File: src/rtl/mult_seq_ctrl.sv
// Operand-entry sequencer with a serial shift-add multiplier for the board multiplier.
// Latency: the product is valid and done=1 exactly WIDTH edges after the edge that accepts operand B.
// Backpressure: none. Button pulses are consumed when legal, btn_next in S_RUN is dropped, and btn_clr always wins.
//
// Ports:
//   clk       system clock, rising edge
//   rst       asynchronous active-low reset
//   btn_next  one-cycle pulse: capture A, capture B and start, or leave S_DONE
//   btn_clr   one-cycle pulse: abort to operand-A entry and zero the product
//   sw        operand switches, sampled only when btn_next is accepted
//   product   registered 2*WIDTH-bit result, held until the next completion or clear
//   busy      high while the multiply runs
//   done      high while the result is being shown
//   phase     state code for the LEDs: 0 A-entry, 1 B-entry, 2 run, 3 done
module mult_seq_ctrl #(
   parameter int WIDTH = 8
) (
   input  logic               clk,
   input  logic               rst,
   input  logic               btn_next,
   input  logic               btn_clr,
   input  logic [WIDTH-1:0]   sw,
   output logic [2*WIDTH-1:0] product,
   output logic               busy,
   output logic               done,
   output logic [1:0]         phase
);

   localparam int CW = (WIDTH > 1) ? $clog2(WIDTH) : 1;
   localparam logic [CW-1:0] LAST = CW'(WIDTH - 1);

   typedef enum logic [1:0] {
      S_A    = 2'd0,
      S_B    = 2'd1,
      S_RUN  = 2'd2,
      S_DONE = 2'd3
   } state_t;

   state_t             state_q, state_d;
   logic [WIDTH-1:0]   a_q, a_d;
   logic [WIDTH-1:0]   b_q, b_d;
   logic [2*WIDTH-1:0] mcand_q, mcand_d;
   logic [2*WIDTH-1:0] acc_q, acc_d;
   logic [2*WIDTH-1:0] product_q, product_d;
   logic [CW-1:0]      count_q, count_d;
   logic               busy_q, done_q;
   logic [2*WIDTH-1:0] sum;

   // The accumulator value after this cycle's iteration. On the last
   // iteration it becomes the product directly, which saves one cycle.
   assign sum = acc_q + (b_q[0] ? mcand_q : '0);

   always_comb begin
      state_d   = state_q;
      a_d       = a_q;
      b_d       = b_q;
      mcand_d   = mcand_q;
      acc_d     = acc_q;
      product_d = product_q;
      count_d   = count_q;

      if (btn_clr) begin
         // Clear takes priority, so a btn_next in the same cycle captures nothing.
         state_d   = S_A;
         product_d = '0;
         count_d   = '0;
      end else begin
         unique case (state_q)
            S_A: begin
               if (btn_next) begin
                  a_d     = sw;
                  state_d = S_B;
               end
            end
            S_B: begin
               if (btn_next) begin
                  mcand_d = {{WIDTH{1'b0}}, a_q};
                  b_d     = sw;
                  acc_d   = '0;
                  count_d = '0;
                  state_d = S_RUN;
               end
            end
            S_RUN: begin
               // Fixed WIDTH iterations with no early exit, so latency does not depend on the operands.
               acc_d   = sum;
               mcand_d = mcand_q << 1;
               b_d     = b_q >> 1;
               count_d = count_q + 1'b1;
               if (count_q == LAST) begin
                  product_d = sum;
                  state_d   = S_DONE;
               end
            end
            S_DONE: begin
               // Product is held so the display keeps the last result during new entry.
               if (btn_next) state_d = S_A;
            end
            default: state_d = S_A;
         endcase
      end
   end

   always_ff @(posedge clk or negedge rst) begin
      if (!rst) begin
         state_q   <= S_A;
         a_q       <= '0;
         b_q       <= '0;
         mcand_q   <= '0;
         acc_q     <= '0;
         product_q <= '0;
         count_q   <= '0;
         busy_q    <= 1'b0;
         done_q    <= 1'b0;
      end else begin
         state_q   <= state_d;
         a_q       <= a_d;
         b_q       <= b_d;
         mcand_q   <= mcand_d;
         acc_q     <= acc_d;
         product_q <= product_d;
         count_q   <= count_d;
         // Status flags are registered from the next state, so they are
         // cycle-aligned with state_q and cannot both be high.
         busy_q    <= (state_d == S_RUN);
         done_q    <= (state_d == S_DONE);
      end
   end

   assign product = product_q;
   assign busy    = busy_q;
   assign done    = done_q;
   assign phase   = state_q;

endmodule
File: config.mk
export PLATFORM = asap7
export DESIGN_NAME = mult_seq_ctrl
export DESIGN_NICKNAME = d
export VERILOG_FILES = /design/src/rtl/mult_seq_ctrl.sv
export SDC_FILE = /design/constraint.sdc
export NUM_CORES = 1
export LEC_CHECK = 0
export BUFFER_PORTS_ARGS = -buffer_cell BUFx2_ASAP7_75t_R
export CORE_MARGIN = 1
export CORE_UTILIZATION = 55
export CORNER = WC
export DETAILED_ROUTE_END_ITERATION = 8
export GPL_TIMING_DRIVEN = 0
export PLACE_DENSITY = 0.78
export SLEW_MARGIN = 40
export SYNTH_ARGS = -nofsm -noshare
export SYNTH_HDL_FRONTEND = slang
export SYNTH_SLANG_ARGS = --single-unit
File: constraint.sdc
# times in ps, capacitances in fF
create_clock -name clk -period 750 [get_ports clk]
set_input_delay 37.5 -clock clk [delete_from_list [all_inputs] [get_ports clk]]
set_output_delay 37.5 -clock clk [all_outputs]
set_load 5 [all_outputs]
==> results of run 1 <==
## synthesized netlist by cell type (all sizes together) (4+ instances only)
cell and n:
AO21 28, OR2 14, OA211 21, OR4 17
OR3 29, NAND2 38, AO221 7, AOI21 16
AND4 5, BUF 58, OA21 21, INV 58
AOI211 4, OAI21 11, AND3 13, NOR2 24
XNOR2 31, OAI22 19, MAJ 10, AO32 14
DFFASRHQN 71, AND2 14, AO22 5, OR5 5
## final cells by class
cell class                 count  area share (%)
multi-input combinational    352            46.1
sequential                    71            32.0
timing repair buffer          54            5.25
buffer                        55            4.99
tie                           71            3.69
inverter                      58            3.03
tap                           84            2.91
clock buffer                  12            1.75
clock inverter                 4           0.381
## per-layer routing
metal / vias up / wire length [µm] / part of all wire, %
M3: 322 / 804 / 54
M1: 2057 / - / -
M5: 0 / 34 / 2.3
M2: 3062 / 506 / 34
M7: - / 0 / 0
M6: 0 / 0 / 0
M4: 35 / 132 / 8.9
## power breakdown
part,internal (W),leakage [nW],switching [W]
registers,0.0000916,150,0.0000165
clock network,0.0000302,30.6,0.0000320
logic,0.0000810,744,0.0000874
total,0.000203,924,0.000136
## sequential cells by signal, summed over array words and instances, names as in the netlist
signal and flops:
busy 1, acc_q 16, mcand_q 16, done 1, product 16, count_q 3
phase 2, a_q 8, b_q 8
## worst min-delay path, cell delays in order
cell and delay [ps]:
BUFx2 19, BUFx2 23, BUFx5 30, BUFx16f 33
## kinds of logic after synthesis
family                   after synthesis  synth area share [%]
flip-flops                            71                  37.0
AO/OA/AOI/OAI                        151                  24.6
adder cells (fa/ha/maj)               11                  2.09
XOR/XNOR                              31                  6.84
AND/OR/NAND/NOR                      159                  19.8
buffers and inverters                116                  9.60
other                                  1                0.0601
## how the worst max path moves through the flow
stage,from,endpoint,slack [ps],depth (start not counted)
floorplan,b_q[0],product[6],4,15
global placement,b_q[0],acc_q[6],-59,15
detailed placement,b_q[0],product[6],-63,15
CTS,b_q[0],acc_q[6],13,13
global route,b_q[0],acc_q[6],8,12
finish,b_q[0],acc_q[6],49,12
## metrics by stage
step | util, % | std cells | setup WS [ps]
2_1_floorplan | - | 610 | 3.94
3_3_place_gp | 62.0 | 725 | -58.7
3_5_place_dp | 62.5 | 727 | -63.0
4_1_cts | 64.6 | 756 | 12.8
5_1_grt | 64.9 | 761 | 8.11
6_report | 64.9 | 761 | 49.3
## repair_timing
item                                    CTS  global route
hold buffers                             15             6
endpoints found under the hold margin    34             6
endpoints found under the setup margin   10             4
resized for setup                         2             0
==> results by group, run 1 <==
Clock network
  • CTS Root Cell: BUFx4
  • TritonCTS clock tree: built
  • Postcts setup bufs: 0
  • CTS Buf Count: 9
  • CTS Sinks: 71
  • CTS max path bufs: 2
  • Htree depth: 3
  • Reg clk slew, reported paths: 35 ps
  • Clk Latency, worst-skew pair: 94 ps

Route
  • Wire per inst: 1.94 µm
  • Initial DRC Count: 106
  • Via count: 5476
  • First drt pass iteration count: 4
  • Vias per cell: 7.20
  • DRC Markers: 0
  • Antenna-violating nets left: 0
  • Routed Wire Length: 1480 µm

Yosys
  • Post-synthesis sequential area ratio: 37.0%
  • Syn Inst Count: 540
  • Asr flop ratio synth: 100%
  • Synth top area share: 37.0%
  • Most common flop cell mapped by yosys: DFFASRHQNx1
  • Largest area contributor in the netlist: DFFASRHQNx1
  • Syn Area/Cell: 0.135 µm²
  • Post-Syn Area: 72.7 µm²
  • Post-synth cell types: 33
  • #FFs+latches synth: 71
  • Yosys warns: 1
  • Synth area leaders: DFFASRHQNx1 (37%), XNOR2x2 (6.8%), BUFx2 (5.2%)

Global routing
  • Grt M3 use: 23.1%
  • Number of global-route vias before repair: 4966
  • Global Route Usage Sum: 10.4%
  • M2 Track Usage GR: 22.1%
  • GRT overflow: 0
  • M4 Use GR: 2.01%
  • Largest net degree at the start of global routing: 29
  • First-pass GRT wire length: 2390 µm
  • Gr busiest metal: M3

STA
  • Setup TNS: 0 ps
  • Final Cycle Share: 93.4%
  • Max_slew headroom: 49.1%
  • Least-Margin Pin Slew: 163 ps
  • Min Clock Period, post-route: 701 ps
  • RSZ-0062 raised after global routing: false
  • Maximum achievable frequency: 1430 MHz
  • Skew final: 6.20 ps
  • Final setup violation count: 0
  • Max Slew Vio Count: 0
  • Hold Fails Final Rpt: 0
  • Worst hold slack: 7.65 ps

Place
  • HPWL after detailed placement: 1120 µm
  • Placed inst area: 81.2 µm²
  • Final GP Congestion: 0.579
  • Port buffer count: 31

Worst hold path
  • Hold WC Path Type: in2async

Setup path
  • CP delay by family, top: simple AND/OR/NAND/NOR gates
  • WS Path Type: reg2reg
  • CP Data Arrival Time: 765 ps
  • R2r endpoint: acc_q[6]
  • Largest fanout on the critical path: 37
  • Cell-by-cell trace of the critical path: BUFx6f > BUFx4f > OR2x2 > FAx1 > INVx1 > OR4x1 > AND4x1 > AO22x1 > AND2x2 > XNOR2x2 > AO32x1 > BUFx2
  • Worst r2r path cells: 12
  • FF-to-FF Start: b_q[0]
  • CP startpoint kind: flop
  • Slowest CP cell: DFFASRHQNx1
  • Critical Path Max Stage Delay: 97 ps
  • Crit path required time: 814 ps
  • CP endpoint kind: flop
  • Critical path buffers and inverters: 4
  • Worst R2R Setup Slack: 49 ps

Final layout
  • Ratio of cells with drive above 1 in the final layout: 35.6%
  • Commonest non-fill, non-tap cell in the layout: BUFx2
  • Reg area: 26.9 µm²
  • Final #Nets: 685
  • N_diodes: 0
  • Area occupied by multi-input gates: 38.8 µm²
  • Design Area, Final: 84.2 µm²
  • Area growth from synthesis to layout: 15.8%
  • FILL cells: 660
  • Most frequent cells in the layout: BUFx2 (103), DFFASRHQNx1 (71), TIEHIx1 (71)

Flow run
  • Max Cap Viol: 0

Power
  • Worst vdd ir: 1.72 mV
  • Power consumption: 0.000340 W
  • Pwr/cell area: 4030 mW/mm²
  • Lkg Pwr: 924 nW

Die
  • Core Box Area: 130 µm²
  • Die W: 13.5 µm
  • Die ar.: 182 µm²
  • Initial core utilization: 56.0%
  • Die H: 13.5 µm
  • Cell Rows: 42
  • I/O Pins: 32

Status
  • Status: finished, final reports clean
No activity file was read; power rests on OpenSTA's default activity.
==> run 2, diff against run 1 <==
--- a/config.mk
+++ b/config.mk
@@ -12,5 +12,6 @@
 export DETAILED_ROUTE_END_ITERATION = 8
 export GPL_TIMING_DRIVEN = 0
-export PLACE_DENSITY = 0.78
+export PLACE_DENSITY = 0.75
+export RECOVER_POWER = 25
 export SLEW_MARGIN = 40
 export SYNTH_ARGS = -nofsm -noshare
==> constraint.sdc (replaced) <==
# times in ps, capacitances in fF
create_clock -name clk -period 850 [get_ports clk]
set_input_delay 170 -clock clk [delete_from_list [all_inputs] [get_ports clk]]
set_output_delay 170 -clock clk [all_outputs]
set_load 5 [all_outputs]
==> run 2 against run 1 <==
Power decreased by 14%; sequential cell count did not move; setup slack better by 6.9 ps; design area down 2.5%; fmax is 12% lower; first-iteration DRC count increased by 31%; sequential share of layout area rose by 0.83 points; largest power group unchanged.
==> results by group, run 2 (synthesized netlist as in run 1, its figures left out) <==
Status
  • Status: finished, final reports clean (unchanged)

Power
  • Internal Pwr Total: 0.000172 W (was 0.000203 W)
  • NetSw: 0.000118 W (was 0.000136 W)
  • Worst vdd ir: 1.59 mV (was 1.72 mV)
  • Lkg Pwr: 892 nW (was 924 nW)
  • Comb pwr share: 51.7% (was 49.8%)
  • Clk pwr share: 15.5% (was 18.3%)
  • Pwr/cell area: 3550 mW/mm² (was 4030 mW/mm²)
  • Reg power frac: 32.8% (was 31.9%)
  • Sw frac: 40.6% (was 40.0%)

Global routing
  • Number of global-route vias before repair: 4969 (was 4966)
  • First-pass GRT wire length: 2410 µm (was 2390 µm)
  • Global Route Usage Sum: 10.5% (was 10.4%)
  • Largest net degree at the start of global routing: 29 (unchanged)
  • GRT overflow: 0 (unchanged)

Setup path
  • WS Path Type: reg2reg (unchanged)
  • CP startpoint kind: flop (unchanged)
  • Critical Path Max Stage Delay: 95 ps (was 97 ps)
  • Most common cell on crit path: BUFx3
  • Cell-by-cell trace of the critical path: BUFx6f > BUFx3 > BUFx3 > BUFx3 > OR2x2 > FAx1 > INVx1 > OR4x1 > AND4x1 > AO22x1 > AND2x2 > XNOR2x2 > AO32x1 > BUFx2 (was BUFx6f > BUFx4f > OR2x2 > FAx1 > INVx1 > OR4x1 > AND4x1 > AO22x1 > AND2x2 > XNOR2x2 > AO32x1 > BUFx2)
  • CP Data Arrival Time: 860 ps (was 765 ps)
  • Slowest CP cell: DFFASRHQNx1 (unchanged)
  • CP endpoint kind: flop (unchanged)
  • Crit path required time: 916 ps (was 814 ps)
  • Largest fanout on the critical path: 19 (was 37)

Clock network
  • Clk Latency, worst-skew pair: 93 ps (was 94 ps)
  • CTS Root Cell: BUFx4 (unchanged)
  • Htree depth: 3 (unchanged)
  • TritonCTS clock tree: built (unchanged)
  • CTS Sinks: 71 (unchanged)
  • Cts hold-fix bufs: 0 (was 15)
  • CTS Buf Count: 9 (unchanged)
  • Postcts setup bufs: 0 (unchanged)
  • Reg clk slew, reported paths: 30 ps (was 35 ps)
  • CTS max path bufs: 2 (unchanged)

Place
  • Port buffer count: 31 (unchanged)
  • HPWL after detailed placement: 1130 µm (was 1120 µm)
  • Final GP Congestion: 0.575 (was 0.579)

Die
  • I/O Pins: 32 (unchanged)
  • Initial core utilization: 56.0% (unchanged)
  • Core Box Area: 130 µm² (unchanged)
  • Die W: 13.5 µm (unchanged)
  • Cell Rows: 42 (unchanged)
  • Die H: 13.5 µm (unchanged)
  • Die ar.: 182 µm² (unchanged)

Route
  • Wire per inst: 2.04 µm (was 1.94 µm)
  • Vias per cell: 7.44 (was 7.20)
  • Via count: 5490 (was 5476)
  • Initial DRC Count: 139 (was 106)
  • Antenna-violating nets left: 0 (unchanged)
  • Routed Wire Length: 1510 µm (was 1480 µm)
  • DRC Markers: 0 (unchanged)
  • First drt pass iteration count: 4 (unchanged)

Final layout
  • Most frequent cells in the layout: BUFx2 (85), DFFASRHQNx1 (71), TIEHIx1 (71) (was BUFx2 (103), DFFASRHQNx1 (71), TIEHIx1 (71))
  • Area growth from synthesis to layout: 12.9% (was 15.8%)
  • N_diodes: 0 (unchanged)
  • Commonest non-fill, non-tap cell in the layout: BUFx2 (unchanged)
  • Ratio of cells with drive above 1 in the final layout: 33.3% (was 35.6%)
  • FILL cells: 717 (was 660)
  • Final #Nets: 666 (was 685)

STA
  • Skew final: 7.49 ps (was 6.20 ps)
  • RSZ-0062 raised after global routing: false (unchanged)
  • Setup TNS: 0 ps (unchanged)
  • Worst hold slack: 82.4 ps (was 7.65 ps)
  • Final setup violation count: 0 (unchanged)
  • Maximum achievable frequency: 1260 MHz (was 1430 MHz)
  • Hold Fails Final Rpt: 0 (unchanged)
  • Max_slew headroom: 46.0% (was 49.1%)
  • Min Clock Period, post-route: 794 ps (was 701 ps)
  • Least-Margin Pin Slew: 173 ps (was 163 ps)
  • Max Slew Vio Count: 0 (unchanged)
  • Final Cycle Share: 93.4% (about the same)

Flow run
  • Max Cap Viol: 0 (unchanged)

Worst hold path
  • Hold WC Path Type: reg2reg (was in2async)
run 2: worst max-delay path, delay by kind of cell, from the launching register on:
kind / cells / cell delay, ps
flip-flops: 1 / 95
buffers and inverters: 6 / 279
adder cells (fa/ha/maj): 1 / 49
XOR/XNOR: 1 / 48
AND/OR/NAND/NOR: 4 / 197
AO/OA/AOI/OAI: 2 / 95
run 2: area by class of cell:
class	count	area, µm²	area share, %
Multi-Input combinational cell	352	38.8	47.2
Sequential cell	71	26.9	32.8
Buffer	57	4.34	5.29
Tie cell	71	3.11	3.78
Timing Repair Buffer	33	2.65	3.23
Inverter	58	2.55	3.11
Tap cell	84	2.45	2.98
Clock buffer	11	1.20	1.46
Clock inverter	1	0.0875	0.107
run 2: worst paths after layout:
kind | slack [ps] | start | cells past startpoint | end
max | 56 | b_q[0] | 14 | acc_q[6]
min | 82 | product[5] | 1 | product[5]
max reg2reg | 56 | b_q[0] | 14 | acc_q[6]
min reg2reg | 82 | product[5] | 1 | product[5]
max in group asynchronous | 508 | rst | 3 | mcand_q[6]
min in group asynchronous | 95 | rst | 1 | acc_q[15]
run 2: power groups by stage:
| stage | sequential, W | combinational (W) | clock, W |
|---|---|---|---|
| 6_report | 0.0000954 | 0.000150 | 0.0000452 |
| 5_1_grt | 0.0000964 | 0.000157 | 0.0000483 |
| 4_1_cts | 0.0000954 | 0.000150 | 0.0000458 |
| 3_5_place_dp | 0.0000970 | 0.000150 | 0 |
| 3_3_place_gp | 0.0000967 | 0.000147 | 0 |
| 2_1_floorplan | 0.0000951 | 0.000131 | 0 |
run 2: through the flow:
step	cell area [µm²]	util [%]	power [W]	cells	setup slack [ps]
4_1_cts	82.4	63.5	0.000291	739	24.0
3_3_place_gp	80.5	62.0	0.000244	725	34.6
5_1_grt	82.1	63.2	0.000301	738	22.9
6_report	82.1	63.2	0.000291	738	56.1
3_5_place_dp	81.1	62.5	0.000247	727	27.9
2_1_floorplan	75.8	-	0.000226	610	99.0
run 2: timing repair:
| action | 4_1_cts | 5_1_grt |
|---|---|---|
| hold endpoints to repair | 0 | 0 |
| resized for setup | 0 | 0 |
| setup endpoints to repair | 0 | 1 |
run 2: metal layers:
| metal | GRT usage, % | vias to the layer above | wire (µm) |
|---|---|---|---|
| M1 | - | 2015 | - |
| M7 | 0 | - | 0 |
| M2 | 22.6 | 3139 | 528 |
| M3 | 22.9 | 291 | 825 |
| M4 | 1.94 | 45 | 106 |
| M5 | 3.53 | 0 | 47 |
| M6 | 0 | 0 | 0 |
==> run 3, diff against run 2 <==
HOLD_SLACK_MARGIN = 10.0   (was not set)
REMOVE_ABC_BUFFERS = 1   (was not set)
==> run 3 against run 2 <==
Routed wire length decreased by 4.0%; sequential power is 15% higher; first-iteration DRC count shrank 10%; sequential share of layout area up 0.85 points; die area unchanged; non-clock buffer count fell by 34; setup slack gained 94 ps; clock-buffer cell count is 1 lower; sequential cell count stayed put; critical path depth is 3 lower; register-to-register slack improved by 94 ps; critical endpoint is now acc_q[12].
==> results by group, run 3 (synthesized netlist as in run 1, its figures left out) <==
Power
  • Reg power frac: 38.0% (was 32.8%)
  • Comb pwr share: 44.9% (was 51.7%)
  • Lkg Pwr: 849 nW (was 892 nW)
  • Clk pwr share: 17.1% (was 15.5%)
  • Worst vdd ir: 1.22 mV (was 1.59 mV)
  • Internal Pwr Total: 0.000167 W (was 0.000172 W)
  • Power consumption: 0.000289 W (was 0.000291 W)
  • Pwr/cell area: 3620 mW/mm² (was 3550 mW/mm²)
  • NetSw: 0.000121 W (was 0.000118 W)
  • Sw frac: 41.9% (was 40.6%)

STA
  • Maximum achievable frequency: 1430 MHz (was 1260 MHz)
  • RSZ-0062 raised after global routing: false (unchanged)
  • Min Clock Period, post-route: 700 ps (was 794 ps)
  • Max Slew Vio Count: 0 (unchanged)
  • Hold Fails Final Rpt: 0 (unchanged)
  • Max_slew headroom: 35.6% (was 46.0%)
  • Final setup violation count: 0 (unchanged)
  • Final Cycle Share: 82.3% (was 93.4%)
  • Least-Margin Pin Slew: 206 ps (was 173 ps)
  • Final WS setup: 150 ps (was 56.1 ps)
  • Skew final: 7.62 ps (was 7.49 ps)
  • Setup TNS: 0 ps (unchanged)

Route
  • Initial DRC Count: 125 (was 139)
  • Vias per cell: 7.33 (was 7.44)
  • Wire per inst: 2.04 µm (about the same)
  • Routed Wire Length: 1450 µm (was 1510 µm)
  • Via count: 5189 (was 5490)
  • DRC Markers: 0 (unchanged)
  • First drt pass iteration count: 4 (unchanged)
  • Antenna-violating nets left: 0 (unchanged)

Setup path
  • CP startpoint kind: flop (unchanged)
  • CP Data Arrival Time: 768 ps (was 860 ps)
  • Cell-by-cell trace of the critical path: BUFx4f > BUFx6f > OR3x1 > FAx1 > INVx1 > OR4x1 > AND4x1 > AO22x1 > AO221x1 > NAND2x1 > AO221x1 (was BUFx6f > BUFx3 > BUFx3 > BUFx3 > OR2x2 > FAx1 > INVx1 > OR4x1 > AND4x1 > AO22x1 > AND2x2 > XNOR2x2 > AO32x1 > BUFx2)
  • FF-to-FF Start: b_q[0] (unchanged)
  • WS Path Type: reg2reg (unchanged)
  • Crit path required time: 919 ps (was 916 ps)
  • Most common cell on crit path: AO221x1 (was BUFx3)
  • Worst r2r path cells: 11 (was 14)
  • R2r endpoint: acc_q[12] (was acc_q[6])
  • Critical path buffers and inverters: 3 (was 6)
  • Worst R2R Setup Slack: 150 ps (was 56 ps)
  • Critical Path Max Stage Delay: 134 ps (was 95 ps)
  • CP delay by family, top: simple AND/OR/NAND/NOR gates (was buffers and inverters)
  • Largest fanout on the critical path: 8 (was 19)
  • Slowest CP cell: DFFASRHQNx1 (unchanged)
  • CP endpoint kind: flop (unchanged)

Final layout
  • Most frequent cells in the layout: DFFASRHQNx1 (71), TIEHIx1 (71), INVx1 (56) (was BUFx2 (85), DFFASRHQNx1 (71), TIEHIx1 (71))
  • N_diodes: 0 (unchanged)
  • Util after Layout: 61.6% (was 63.2%)
  • Final #Nets: 632 (was 666)
  • Ratio of cells with drive above 1 in the final layout: 30.4% (was 33.3%)
  • Area growth from synthesis to layout: 10.0% (was 12.9%)
  • Design Area, Final: 80.0 µm² (was 82.1 µm²)

Global routing
  • Number of global-route vias before repair: 4800 (was 4969)
  • Largest net degree at the start of global routing: 30 (was 29)
  • Global Route Usage Sum: 9.96% (was 10.5%)
  • First-pass GRT wire length: 2310 µm (was 2410 µm)
  • GRT overflow: 0 (unchanged)

Status
  • Status: finished, final reports clean (unchanged)

Flow run
  • Max Cap Viol: 0 (unchanged)

Worst hold path
  • Hold WC Path Type: in2async (was reg2reg)

Place
  • HPWL after detailed placement: 1070 µm (was 1130 µm)
  • Final GP Congestion: 0.540 (was 0.575)
  • Port buffer count: 31 (unchanged)
  • DP Worst Slack: 162 ps (was 27.9 ps)
  • Placed inst area: 79.0 µm² (was 81.1 µm²)

Clock network
  • CTS Buf Count: 9 (unchanged)
  • Clk Latency, worst-skew pair: 95 ps (was 93 ps)
  • Htree depth: 3 (unchanged)
  • CTS Sinks: 71 (unchanged)
  • TritonCTS clock tree: built (unchanged)
  • CTS max path bufs: 2 (unchanged)
  • CTS resizes: 0 (unchanged)
  • CTS Root Cell: BUFx4 (unchanged)
  • Reg clk slew, reported paths: 39 ps (was 30 ps)
  • Postcts setup bufs: 0 (unchanged)
  • Cts hold-fix bufs: 0 (unchanged)

Die
  • I/O Pins: 32 (unchanged)
  • Core Box Area: 130 µm² (unchanged)
  • Die W: 13.5 µm (unchanged)
  • Die H: 13.5 µm (unchanged)
  • Cell Rows: 42 (unchanged)
  • Die ar.: 182 µm² (unchanged)
  • Initial core utilization: 56.0% (unchanged)
run 3: layer usage:
metal  vias up  GRT usage [%]  wire, µm
M7           -              0         0
M6           0              0         0
M5           0           3.05        34
M4          35           1.77       122
M3         296           21.3       761
M2        2907           22.4       529
M1        1951              -         -
run 3: final cells by class:
type | count | area [µm²]
clock buffer | 10 | 0.991
clock inverter | 6 | 0.554
fill | 701 | 49.8
inverter | 58 | 2.57
multi-input combinational | 352 | 38.8
sequential | 71 | 26.9
tap | 84 | 2.45
tie | 71 | 3.11
timing repair buffer | 56 | 4.62
run 3: stage by stage:
stage          hold WS, ps  std cells
5_1_grt               77.7        708
2_1_floorplan         79.1        552
3_3_place_gp          82.1        667
3_5_place_dp          83.5        692
4_1_cts               69.9        708
6_report              79.8        708
run 3: worst max path at each step:
stage	start	to	slack, ps	cells past startpoint
2_1_floorplan	b_q[0]	acc_q[12]	13	9
3_3_place_gp	b_q[0]	acc_q[12]	-88	9
3_5_place_dp	b_q[0]	acc_q[12]	162	11
4_1_cts	b_q[0]	acc_q[12]	158	11
5_1_grt	b_q[0]	acc_q[12]	134	11
6_report	b_q[0]	acc_q[12]	150	11
run 3: worst reg2reg max path, delay by kind of cell, from the launching register on:
| family | cells | stage delay, ps |
|---|---|---|
| buffers and inverters | 3 | 136 |
| AO/OA/AOI/OAI | 3 | 170 |
| AND/OR/NAND/NOR | 4 | 183 |
| flip-flops | 1 | 134 |
| adder cells (fa/ha/maj) | 1 | 53 |
run 3: power groups by stage:
stage / Combinational [W] / Clock, W / Sequential [W]
6_report: 0.000130 / 0.0000495 / 0.000110
5_1_grt: 0.000135 / 0.0000527 / 0.000112
4_1_cts: 0.000130 / 0.0000501 / 0.000110
3_5_place_dp: 0.000129 / 0 / 0.000111
3_3_place_gp: 0.000115 / 0 / 0.000117
2_1_floorplan: 0.000103 / 0 / 0.000112
